--- src/rtl/shift_add_multiplier_pkg.sv ---
// shift_add_multiplier_pkg: state encoding and default width shared by the multiplier and the divider controller
package shift_add_multiplier_pkg;
  localparam int DEFAULT_WIDTH = 8;
  typedef enum logic [1:0] {
    IDLE = 2'd0,
    RUN  = 2'd1,
    DONE = 2'd2
  } state_t;
endpackage

--- src/rtl/shift_add_multiplier_datapath.sv ---
// shift_add_multiplier_datapath: A/Q/M/C registers, add and shift; aq_next is {A,Q} after the current step
module shift_add_multiplier_datapath
  import shift_add_multiplier_pkg::*;
#(
  parameter int WIDTH = DEFAULT_WIDTH
) (
  input  logic               clk,
  input  logic               reset_n,
  input  logic               load,
  input  logic               step,
  input  logic [WIDTH-1:0]   multiplicand,
  input  logic [WIDTH-1:0]   multiplier,
  output logic [2*WIDTH-1:0] aq_next
);
  logic [WIDTH-1:0] a, q, m;
  logic             c;
  logic [WIDTH:0]   sum;
  // the shift moves sum into A and its LSB into Q; C always receives 0
  always_comb begin
    sum     = q[0] ? {c, a} + {1'b0, m} : {c, a};
    aq_next = {sum, q[WIDTH-1:1]};
  end
  always_ff @(posedge clk or negedge reset_n) begin
    if (!reset_n) begin
      a <= '0;
      q <= '0;
      m <= '0;
      c <= 1'b0;
    end else if (load) begin
      a <= '0;
      q <= multiplier;
      m <= multiplicand;
      c <= 1'b0;
    end else if (step) begin
      {c, a, q} <= {1'b0, aq_next};
    end
  end
endmodule

--- src/rtl/shift_add_multiplier.sv ---
// shift_add_multiplier: sequential unsigned shift-add multiplier, one multiplier bit per clock
module shift_add_multiplier
  import shift_add_multiplier_pkg::*;
#(
  parameter int WIDTH = DEFAULT_WIDTH
) (
  input  logic               clk,
  input  logic               reset_n,
  input  logic               start,
  input  logic [WIDTH-1:0]   multiplicand,
  input  logic [WIDTH-1:0]   multiplier,
  output logic               busy,
  output logic               done,
  output logic [2*WIDTH-1:0] product
);
  localparam int CW = $clog2(WIDTH + 1);
  state_t               state;
  logic [CW-1:0]        count;
  logic [2*WIDTH-1:0]   aq_next;
  logic                 load, step;
  assign load = (state == IDLE) && start;
  assign step = (state == RUN);
  assign busy = (state == RUN);
  assign done = (state == DONE);
  shift_add_multiplier_datapath #(.WIDTH(WIDTH)) u_dp (
    .clk         (clk),
    .reset_n     (reset_n),
    .load        (load),
    .step        (step),
    .multiplicand(multiplicand),
    .multiplier  (multiplier),
    .aq_next     (aq_next)
  );
  always_ff @(posedge clk or negedge reset_n) begin
    if (!reset_n) begin
      state   <= IDLE;
      count   <= '0;
      product <= '0;
    end else begin
      case (state)
        IDLE: if (start) begin
          count <= CW'(WIDTH);
          state <= RUN;
        end
        RUN: begin
          count <= count - 1'b1;
          if (count == CW'(1)) begin
            product <= aq_next;
            state   <= DONE;
          end
        end
        default: state <= IDLE;
      endcase
    end
  end
endmodule

--- config.mk ---
export PLATFORM = asap7
export DESIGN_NAME = shift_add_multiplier
export DESIGN_NICKNAME = d
export VERILOG_FILES = /design/src/rtl/shift_add_multiplier_pkg.sv /design/src/rtl/shift_add_multiplier_datapath.sv /design/src/rtl/shift_add_multiplier.sv
export SDC_FILE = /design/constraint.sdc
export NUM_CORES = 1
export LEC_CHECK = 0
export BUFFER_PORTS_ARGS = -buffer_cell BUFx4_ASAP7_75t_R
export CORE_ASPECT_RATIO = 1.5
export CORE_MARGIN = 1
export CORE_UTILIZATION = 59
export CORNER = BC
export DETAILED_ROUTE_END_ITERATION = 8
export PLACE_DENSITY = 0.82
export SYNTH_ARGS = -nofsm -noshare
export SYNTH_HDL_FRONTEND = slang
export SYNTH_SLANG_ARGS = --single-unit
--- constraint.sdc ---
# times in ps, capacitances in fF
create_clock -name clk -period 295 [get_ports clk]
set_input_delay 59 -clock clk [delete_from_list [all_inputs] [get_ports clk]]
set_output_delay 59 -clock clk [all_outputs]
set_load 1 [all_outputs]
# Yosys cells after proc, flatten, opt, wreduce, memory -nomap -nowiden
# Cells that the tools add are included.
# totals
in_bits,19
mem_bits_ro,0
reg_bits,47
ram_bits,0
latchBits,0
mem_count,0
# classes
mux,12
multipliers,0
reduce_logical,7
n_shift,0
bitwise,0
magnitude_cmp,0
n_addsub,2
div_mod_pow,0
n_eq_ne,5
# ops
operator,count
$mux 8,4
$add 9x8->9,1
$mux 9,1
$pmux 4 s2,1
$reduce_and 2->1,3
$eq 4x1->1 const B,1
$mux 2,2
$mux 4,1
$pmux 2 s2,1
$reduce_bool 2->1,2
$sub 4x1->4 const B,1
$eq 2x1->1 const B,1
$eq 2x2->1 const B,1
$logic_not 2->1,1
$mux 1,2
$ne 2x1->1 const B,1
$ne 2x2->1 const B,1
$logic_and 1x1->1,1

# Longest topological paths before layout
# Gate-level depths: netlist of the first run.
# depth
ltp_word,4
ltp_mapped,8

# Cells and area by module
# Synthesis of the first run repeated with hierarchy kept, for this count alone.
# unflattened
hier_cells,285
area_unflattened_um2,39.818
# modules_own_cells
mod,cells_per_inst,instances,area_per_inst_um2,seq_area_each_um2
shift_add_multiplier_datapath,186,1,24.976,9.098
shift_add_multiplier,99,1,14.842,8.340

# Least setup slack after synthesis of the first run
# No wires, ideal clock.
# synth_path
kind,register to register
startpoint,register u_dp.a[0]
endpoint,register product[11]
synth_period_minus_slack_ps,216.0
n_path_buf,0
path_slack_ps,79.0
path_stages_with_launch,8
setup_ps,5.9
required_ps,289.1
t_arrival_ps,210.0
cell_sequence,DFFASRHQNx1 > NOR2x1 > FAx1 > MAJx2 > OA21x2 > XNOR2x2 > OR4x1 > OA211x2
# synth_via
elab_chain_cells,2
# synth_rtl
element,line_no,rtl
start: declaration,shift_add_multiplier_datapath.sv:15,"logic [WIDTH-1:0] a, q, m;"
start signal: assignment,shift_add_multiplier_datapath.sv:35,"{c, a, q} <= {1'b0, aq_next};"
$add 9x8->9,shift_add_multiplier_datapath.sv:20,"sum = q[0] ? {c, a} + {1'b0, m} : {c, a};"
$mux 9,shift_add_multiplier_datapath.sv:20,
end signal: assignment,shift_add_multiplier.sv:48,product <= aq_next;
end: declaration,shift_add_multiplier.sv:14,output logic [2*WIDTH-1:0] product
# Every way passes these cells.
# A chain may end at the register's enable or synchronous reset.

# Worst setup path in the final report of the first run
# layout_path
startpoint,register state[0]
endpoint,output port busy
# layout_via
elab_chain_cells,1
# layout_rtl
element,line_no,rtl
start: declaration,shift_add_multiplier.sv:17,state_t state;
start signal: assignment,shift_add_multiplier.sv:36,state <= IDLE;
start signal: assignment,shift_add_multiplier.sv:43,state <= RUN;
start signal: assignment,shift_add_multiplier.sv:49,state <= DONE;
$eq 2x1->1,shift_add_multiplier.sv:23,assign busy = (state == RUN);
end: declaration,shift_add_multiplier.sv:12,"output logic busy,"
# Every way passes these cells.

==> flow_summary.ini, run 1 <==
[cts]
tritoncts = done
insertion_delay_of_the_later_clocked_pin_in_the_worst_skew_pair_ps = 42
cts_root_buffer = BUFx2_ASAP7_75t_R
cts_inserted_buffers = 5
cts_num_sinks = 46
worst_setup_hold_path_clk_slew_ps = 31
cts.repair.resized = 0
clk_path_buf_depth = 2
htree_levels = 2
post_cts.repair.setup_buffers = 0
postCtsHoldBufs = 0

[cells_and_area]
multi_input_area_sq_um = 19.9
antenna_cells = 0
drive_gt1_share_pct = 28.4
fill_cells = 380
area_growth_syn_to_fin_pct = 17.3
nets = 382
design_area_sq_um = 47.8
fin_util_pct = 70.9
register_area_sq_um = 17.4

[setup_path]
worst_setup_path_startpoint = state[0]$_DFFE_PN0P_
cp_num_buf_inv = 3
critPathRequiredTime_ps = 236
critPathArrivalTime_ps = 199
end_kind = primary output
r2r_setup_slack_ps = 45
crit_path_start_kind = flop
r2r_start = state[0]$_DFFE_PN0P_
critical_path.cell_chain = INVx2 > NAND2x2 > INVx1 > BUFx4
critical_path_peak_fanout = 10
timing.critical_path.slowest_cell_delay_ps = 54
critical_path.top_delay_family = buffers and inverters
crit_path_kind = flop to primary output
worst_path_max_delay_cell = DFFASRHQNx1_ASAP7_75t_R

[synth]
yosys-top-cells-area = DFFASRHQNx1_ASAP7_75t_R, AO21x1_ASAP7_75t_R, NAND2x1_ASAP7_75t_R
async_reset_ff_share_pct = 100
synth_area_per_cell_sq_um = 0.140
netlist.top_cell.by_area = DFFASRHQNx1_ASAP7_75t_R
ys_types = 38
synth.most_common_cell = DFFASRHQNx1_ASAP7_75t_R
synth.yosys.warnings = 1
synth_top_area_share_pct = 42.8
ffs_latches_synth = 46
netlist_area_sq_um = 40.8
synth.top_cells.by_count = DFFASRHQNx1_ASAP7_75t_R, INVx1_ASAP7_75t_R, AO21x1_ASAP7_75t_R, NAND2x1_ASAP7_75t_R, NOR2x1_ASAP7_75t_R
synth-seq-area-share_pct = 42.8
post_synth_inst_count = 291
ys.flop_type = DFFASRHQNx1_ASAP7_75t_R

[sta]
timing.final.max_slew_violations = 0
layout_setup_ws_ps = 36.9
timing.setup.tns_ps = 0
rsz_0062_raised_after_global_routing = false
maxSlewHeadroom_pct = 68.6
final_setup_viols = 0
worst_clock_skew_ps = 4.47
max_freq_ghz = 3.87
post-route-min-period_ps = 258
layout_worst_path_cycle_share_pct = 87.5
report.final.hold_viol_count = 0
worstMarginPinSlew_ps = 100

[floorplan]
fp.dieH_microns = 12.2
floorplan.initialDensity_pct = 60.5
dieWidth_microns = 8.79
std_cell_rows = 37
floorplan.die_area_sq_um = 107
core_area_sq_um = 67.4
floorplan.io_pins = 37

[routing]
drt_first_pass_iters = 3
route.antenna.remaining_nets = 0
dr_total_vias = 2751
post_drt_wl_per_cell_microns = 1.56
iteration_0_drc_count_of_the_detailed_router = 65
route.detailed.vias_per_inst = 6.30
detail_route.wirelength_microns = 681
drc = 0

[power_and_ir_drop]
intPower_mw = 0.881
powerDensity_nw_per_um2 = 31900
p_sw_mw = 0.646
swShare_pct = 42.3
p_clk_share_pct = 7.3
pwr-share-comb_pct = 58.2
power_frac_seq_pct = 34.5
leakagePower_nw = 23.2
vdd.ir_drop.worst_uv = 6320

[grt]
pin_count_of_the_biggest_net_entering_global_routing = 47
total_track_usage_pct = 8.23
vias_in_the_first_global_route = 2561
grt_first_pass_wirelength_microns = 1150
total_overflow_reported_by_the_global_router = 0

[placed_design]
post_dp_hpwl_microns = 529
placement.io_buffers = 36
pre_cts_slack_ps = 53.5
post_dp_cell_area_sq_um = 47.2
finalWeightedCongestion = 0.500

[status]
outcome = completed

[job]
total_of_max_cap_violations = 0

[hold_path]
min-delay-path-class = input port to async pin
## path summary, 6_finish.rpt
path                       cells past startpoint                       to
setup / recovery                               4                     busy
max in group asynchronous                      1    u_dp.m[0]$_DFFE_PN0P_
hold / removal                                 1  product[13]$_DFFE_PN0P_
min in group clk                               2    u_dp.m[3]$_DFFE_PN0P_
hold reg to reg                                1     count[0]$_DFFE_PN0P_
setup reg to reg                               7   product[3]$_DFFE_PN0P_
## cell families (layout without fill, tap and decap cells)
logic type | after synthesis | after routing | share of synthesized area, %
buffers and inverters | 59 | 86 | 8.40
other | 1 | 46 | 0.107
XOR/XNOR | 10 | 10 | 3.97
adder cells (fa/ha/maj) | 4 | 4 | 1.47
AO/OA/AOI/OAI | 77 | 77 | 21.7
flip-flops | 46 | 46 | 42.8
AND/OR/NAND/NOR | 94 | 94 | 21.5
## power by group through the flow
stage | Sequential (mW) | Combinational [mW] | Clock (mW)
global route | 0.536 | 0.926 | 0.120
global placement | 0.533 | 0.877 | 0
detailed placement | 0.535 | 0.886 | 0
CTS | 0.527 | 0.888 | 0.113
floorplan | 0.475 | 0.815 | 0
finish | 0.526 | 0.889 | 0.111
## flip-flops by register name, indices dropped and copies added, names as in the netlist
| signal | cells |
|---|---|
| state | 2 |
| count | 4 |
| u_dp.m | 8 |
| product | 16 |
| u_dp.a | 8 |
| u_dp.q | 8 |
## layer usage
metal	vias to the layer above	routed length (microns)	track usage, %
M1	1075	-	-
M2	1515	246	17.7
M3	140	358	17.5
M4	21	55	2.23
M5	0	20	2.76
M6	0	0	0
M7	-	0	0
## stage by stage
step	power [mW]	cells	hold WS, ps
floorplan	1.29	336	38.7
global placement	1.41	429	40.6
detailed placement	1.42	429	40.7
CTS	1.53	437	25.3
global route	1.58	437	21.5
finish	1.53	437	20.8
## cell usage in the layout, fill, tap and decap left out
cell,n
NAND3x1_ASAP7_75t_R,3
NOR3x1_ASAP7_75t_R,1
OA222x2_ASAP7_75t_R,1
OR2x2_ASAP7_75t_R,6
XOR2x2_ASAP7_75t_R,6
NAND2x1_ASAP7_75t_R,21
OA211x2_ASAP7_75t_R,7
AND2x2_ASAP7_75t_R,11
INVx1_ASAP7_75t_R,36
AOI21x1_ASAP7_75t_R,1
AND3x1_ASAP7_75t_R,7
BUFx3_ASAP7_75t_R,5
OR3x1_ASAP7_75t_R,11
INVx3_ASAP7_75t_R,2
AO22x1_ASAP7_75t_R,2
INVx2_ASAP7_75t_R,1
XNOR2x2_ASAP7_75t_R,3
OR3x2_ASAP7_75t_R,1
INVx5_ASAP7_75t_R,1
MAJx2_ASAP7_75t_R,3
BUFx4_ASAP7_75t_R,36
OA22x2_ASAP7_75t_R,1
NAND2x2_ASAP7_75t_R,1
AO31x2_ASAP7_75t_R,3
AO21x1_ASAP7_75t_R,23
XNOR2x1_ASAP7_75t_R,1
AND4x1_ASAP7_75t_R,4
BUFx2_ASAP7_75t_R,5
NOR2x1_ASAP7_75t_R,21
TIEHIx1_ASAP7_75t_R,46
AO221x1_ASAP7_75t_R,2
OAI21x1_ASAP7_75t_R,12
OR5x1_ASAP7_75t_R,2
AOI22x1_ASAP7_75t_R,2
DFFASRHQNx1_ASAP7_75t_R,46
OAI22x1_ASAP7_75t_R,4
FAx1_ASAP7_75t_R,1
OA21x2_ASAP7_75t_R,10
OR4x1_ASAP7_75t_R,5
AO32x1_ASAP7_75t_R,9
## cell type report
type	instances	area share [%]
repair buffers	41	8.60
multi-input cells	185	41.5
clock buffers	5	0.762
tie cells	46	4.21
inverters	37	3.41
flip-flops and latches	46	36.5
well taps	74	4.51
clock inverters	3	0.518
(Power assumes the default switching activity.)
==> run 2: changes to the inputs <==
--- a/config.mk
+++ b/config.mk
@@ -6,7 +6,7 @@
 export NUM_CORES = 1
 export LEC_CHECK = 0
 export BUFFER_PORTS_ARGS = -buffer_cell BUFx4_ASAP7_75t_R
-export CORE_ASPECT_RATIO = 1.5
+export CORE_ASPECT_RATIO = 0.75
 export CORE_MARGIN = 1
 export CORE_UTILIZATION = 59
 export CORNER = BC
==> run 2 against run 1 <==
  * Global-route usage grew 0.24 points
  * Via count increased by 3.3%
  * Largest power group unchanged
  * Power up 0.39%
  * Non-clock buffer count unchanged
  * Critical path type unchanged
  * Hold slack improved by 3.6 ps
  * Die area shrank 0.29%
  * Cell area shrank 1.4%
  * Sequential share of layout area increased by 0.51 points
  * Combinational power about the same
  * Wire length rose by 6.9%
  * Count of clock-buffer cells in the layout increased by 1
==> flow_summary.ini, run 2 (synthesized netlist as in run 1, its figures left out) <==
[grt]
vias_in_the_first_global_route = 2621
grt_first_pass_wirelength_microns = 1190
total_overflow_reported_by_the_global_router = 0
total_track_usage_pct = 8.47
pin_count_of_the_biggest_net_entering_global_routing = 47

[setup_path]
critical_path.top_delay_family = buffers and inverters
worst_setup_path_startpoint = state[0]$_DFFE_PN0P_
r2r_start = state[0]$_DFFE_PN0P_
crit_path_kind = flop to primary output
critPathRequiredTime_ps = 236
timing.critical_path.slowest_cell_delay_ps = 54
critical_path_peak_fanout = 14
critical_path.cell_chain = INVx2 > NAND2x2 > INVx1 > BUFx4
end_kind = primary output
cp_num_buf_inv = 3
r2r_setup_slack_ps = 47
critPathArrivalTime_ps = 216
crit_path_start_kind = flop
worst_path_max_delay_cell = DFFASRHQNx1_ASAP7_75t_R

[job]
total_of_max_cap_violations = 0

[power_and_ir_drop]
intPower_mw = 0.881
swShare_pct = 42.5
p_clk_share_pct = 7.2
power_mw = 1.53
vdd.ir_drop.worst_uv = 8190
leakagePower_nw = 23.2
power_frac_seq_pct = 34.5
pwr-share-comb_pct = 58.2
p_sw_mw = 0.652
powerDensity_nw_per_um2 = 32500

[cells_and_area]
regMostFlops = product
antenna_cells = 0
nets = 382
area_growth_syn_to_fin_pct = 15.7
largest_register_ffs = 16
final-instance-count-excl-fill = 415
design_area_sq_um = 47.2
drive_gt1_share_pct = 28.4
commonest_cells_after_routing_fill_and_taps_aside = DFFASRHQNx1_ASAP7_75t_R, TIEHIx1_ASAP7_75t_R, INVx1_ASAP7_75t_R, BUFx4_ASAP7_75t_R, AO21x1_ASAP7_75t_R

[hold_path]
min-delay-path-class = input port to async pin

[placed_design]
placement.io_buffers = 36
place.detailed.instances = 407
post_dp_hpwl_microns = 557
post_dp_cell_area_sq_um = 46.6
finalWeightedCongestion = 0.577

[cts]
worst_setup_hold_path_clk_slew_ps = 29
postCtsHoldBufs = 0
cts.repair.resized = 0
cts_inserted_buffers = 5
cts_num_sinks = 46
insertion_delay_of_the_later_clocked_pin_in_the_worst_skew_pair_ps = 42
htree_levels = 2
clk_path_buf_depth = 2
tritoncts = done
post_cts.repair.setup_buffers = 0
cts_root_buffer = BUFx2_ASAP7_75t_R

[routing]
uppermost_metal_layer_occupied_by_signal_nets = M5
detail_route.wirelength_microns = 728
route.antenna.remaining_nets = 0
wirelength_m2_microns = 268
drc = 0
wl_m4_microns = 90
drt_first_pass_iters = 3
post_drt_wl_per_cell_microns = 1.75
iteration_0_drc_count_of_the_detailed_router = 89
dr_total_vias = 2842
route.detailed.vias_per_inst = 6.85
detailroute.wirelength.m3_microns = 346

[floorplan]
floorplan.io_pins = 37
core_area_sq_um = 67.1
fp.dieH_microns = 9.20
std_cell_rows = 26
floorplan.initialDensity_pct = 60.8
floorplan.die_area_sq_um = 107
dieWidth_microns = 11.6

[sta]
post-route-min-period_ps = 275
timing.setup.tns_ps = 0
max_freq_ghz = 3.64
worst_clock_skew_ps = 4.47
layout_worst_path_cycle_share_pct = 93.1
worstMarginPinSlew_ps = 89.0
maxSlewHeadroom_pct = 72.2
timing.final.max_slew_violations = 0
fin_hold_ws_ps = 24.4
final_setup_viols = 0
report.final.hold_viol_count = 0
rsz_0062_raised_after_global_routing = false

[status]
outcome = completed
-- run 2: layer usage --
metal  up-vias  track usage [%]
M1        1076                -
M2        1529             20.7
M3         210             16.0
M4          27             2.50
M5           0             2.36
M6           0                0
M7           -                0
-- run 2: final timing paths --
path | to | cells past startpoint
min reg2reg | count[0]$_DFFE_PN0P_ | 1
min | count[1]$_DFFE_PN0P_ | 1
min in group clk | u_dp.m[7]$_DFFE_PN0P_ | 2
max reg2reg | product[2]$_DFFE_PN0P_ | 7
max | busy | 4
max in group asynchronous | u_dp.a[1]$_DFFE_PN0P_ | 1
-- run 2: power groups by stage --
stage | Sequential, mW | Combinational (mW) | Clock, mW
2_1_floorplan | 0.475 | 0.815 | 0
3_3_place_gp | 0.534 | 0.876 | 0
3_5_place_dp | 0.536 | 0.888 | 0
4_1_cts | 0.529 | 0.890 | 0.111
5_1_grt | 0.538 | 0.929 | 0.116
6_report | 0.529 | 0.892 | 0.111
-- run 2: through the flow --
stage	utilization, %	worst slack, ps
detailed placement	69.4	52.9
global route	70.3	11.5
global placement	69.4	58.8
floorplan	-	79.0
finish	70.3	20.2
CTS	70.3	21.0
-- run 2: final cells by class --
class	count	area, sq um
multi-input combinational	185	19.9
sequential	46	17.4
fill	353	19.9
clock buffer	6	0.437
clock inverter	2	0.160
tie	46	2.01
timing repair buffer	41	4.11
inverter	37	1.63
tap	52	1.52
-- run 2: worst register-to-register path, stage by stage (launching register included) --
cell and delay, ps:
DFFASRHQNx1_ASAP7_75t_R 54, INVx2_ASAP7_75t_R 20, NAND2x2_ASAP7_75t_R 25, OR2x2_ASAP7_75t_R 33, INVx1_ASAP7_75t_R 34, BUFx3_ASAP7_75t_R 38, NAND2x1_ASAP7_75t_R 18, OA21x2_ASAP7_75t_R 17
==> run 3: changes to the inputs <==
==> constraint.sdc (replaced) <==
# times in ps, capacitances in fF
create_clock -name clk -period 288 [get_ports clk]
set_input_delay 57.6 -clock clk [delete_from_list [all_inputs] [get_ports clk]]
set_output_delay 57.6 -clock clk [all_outputs]
set_load 1 [all_outputs]
==> run 3 against run 2 <==
  * Power increased by 2.0%
  * Utilization about the same
  * Combinational power increased by 2.6%
  * Final cell count unchanged
  * Cell area about the same
  * Sequential cell count stayed put
  * Sequential power grew 2%
  * First-iteration DRC count grew 1.1%
==> flow_summary.ini, run 3 (synthesized netlist as in run 1, its figures left out) <==
[cts]
postCtsHoldBufs = 0
cts_root_buffer = BUFx2_ASAP7_75t_R
cts_inserted_buffers = 5
insertion_delay_of_the_later_clocked_pin_in_the_worst_skew_pair_ps = 41
worst_setup_hold_path_clk_slew_ps = 29
clk_path_buf_depth = 2
tritoncts = done
post_cts.repair.setup_buffers = 0
cts_num_sinks = 46
cts.repair.resized = 0
htree_levels = 2

[placed_design]
placement.io_buffers = 36
place.detailed.instances = 408
post_dp_hpwl_microns = 538
finalWeightedCongestion = 0.580

[sta]
post-route-min-period_ps = 260
maxSlewHeadroom_pct = 69.1
layout_worst_path_cycle_share_pct = 90.2
worst_clock_skew_ps = 3.62
rsz_0062_raised_after_global_routing = false
worstMarginPinSlew_ps = 98.9
timing.final.max_slew_violations = 0
timing.setup.tns_ps = 0
final_setup_viols = 0
max_freq_ghz = 3.85
report.final.hold_viol_count = 0

[grt]
total_overflow_reported_by_the_global_router = 0
grt_first_pass_wirelength_microns = 1180
total_track_usage_pct = 8.46
pin_count_of_the_biggest_net_entering_global_routing = 47
vias_in_the_first_global_route = 2548

[setup_path]
end_kind = flop
critPathRequiredTime_ps = 317
critPathArrivalTime_ps = 288
crit_path_kind = flop to flop
crit_path_start_kind = flop
critical_path_peak_fanout = 17

[routing]
wl_m4_microns = 80
drc = 0
detail_route.wirelength_microns = 707
route.antenna.remaining_nets = 0
dr_total_vias = 2811
drt_first_pass_iters = 4
route.detailed.vias_per_inst = 6.77
wirelength_m2_microns = 281
iteration_0_drc_count_of_the_detailed_router = 90
post_drt_wl_per_cell_microns = 1.70
detailroute.wirelength.m3_microns = 322

[status]
outcome = completed

[cells_and_area]
regMostFlops = product
drive_gt1_share_pct = 28.4
fill_cells = 357
nets = 383
area_growth_syn_to_fin_pct = 15.7
antenna_cells = 0
final-instance-count-excl-fill = 415
fin_util_pct = 70.3
commonest_cells_after_routing_fill_and_taps_aside = DFFASRHQNx1_ASAP7_75t_R, TIEHIx1_ASAP7_75t_R, INVx1_ASAP7_75t_R, BUFx4_ASAP7_75t_R, AO21x1_ASAP7_75t_R
largest_register_ffs = 16

[floorplan]
floorplan.die_area_sq_um = 107
std_cell_rows = 26
core_area_sq_um = 67.1
fp.dieH_microns = 9.20
floorplan.initialDensity_pct = 60.8
floorplan.io_pins = 37
dieWidth_microns = 11.6

[job]
total_of_max_cap_violations = 0

[power_and_ir_drop]
power_mw = 1.56
leakagePower_nw = 23.2
vdd.ir_drop.worst_uv = 8960
powerDensity_nw_per_um2 = 33100

[hold_path]
min-delay-path-class = input port to async pin
-- run 3: layer usage --
layer  global-route usage (%)  vias to the layer above  share of wire, %
M1                          -                     1076                 -
M2                       21.6                     1517                40
M3                       15.2                      191                46
M4                       2.32                       27                11
M5                       2.67                        0               3.3
M6                          0                        0                 0
M7                          0                        -                 0
-- run 3: stage by stage --
stage	area (sq um)	hold WS (ps)	setup slack, ps
floorplan	42.7	38.7	72.0
global placement	46.7	40.0	40.9
detailed placement	46.7	41.0	36.1
CTS	47.2	27.5	30.7
global route	47.2	22.7	17.4
finish	47.2	21.1	28.3
-- run 3: critical path, cell delays in order (launching register included) --
cell,delay [ps]
DFFASRHQNx1_ASAP7_75t_R,55
INVx2_ASAP7_75t_R,20
NAND2x2_ASAP7_75t_R,24
OR2x2_ASAP7_75t_R,32
INVx1_ASAP7_75t_R,46
BUFx3_ASAP7_75t_R,37
NAND2x1_ASAP7_75t_R,11
OA21x2_ASAP7_75t_R,17
-- run 3: report_power, final --
part	switching (mW)	total [mW]	internal, mW
combinational	0.449	0.915	0.465
clock	0.0760	0.106	0.0305
sequential	0.133	0.541	0.408
-- run 3: final cells by class --
| class | count | area [sq um] | area share, % |
|---|---|---|---|
| Tap cell | 52 | 1.52 | 3.21 |
| Tie cell | 46 | 2.01 | 4.26 |
| Clock inverter | 1 | 0.0875 | 0.185 |
| Timing Repair Buffer | 42 | 4.20 | 8.90 |
| Inverter | 37 | 1.63 | 3.46 |
| Clock buffer | 6 | 0.437 | 0.927 |
| Sequential cell | 46 | 17.4 | 37.0 |
| Multi-Input combinational cell | 185 | 19.9 | 42.1 |
-- run 3: final timing paths --
check,start,end,cells past startpoint,slack [ps]
max,state[0]$_DFFE_PN0P_,product[6]$_DFFE_PN0P_,7,28
min,reset_n,count[2]$_DFFE_PN0P_,1,21
max reg2reg,state[0]$_DFFE_PN0P_,product[6]$_DFFE_PN0P_,7,28
min reg2reg,count[0]$_DFFE_PN0P_,count[0]$_DFFE_PN0P_,1,41
max in group asynchronous,reset_n,product[7]$_DFFE_PN0P_,1,236
min in group clk,multiplicand[7],u_dp.m[7]$_DFFE_PN0P_,2,31
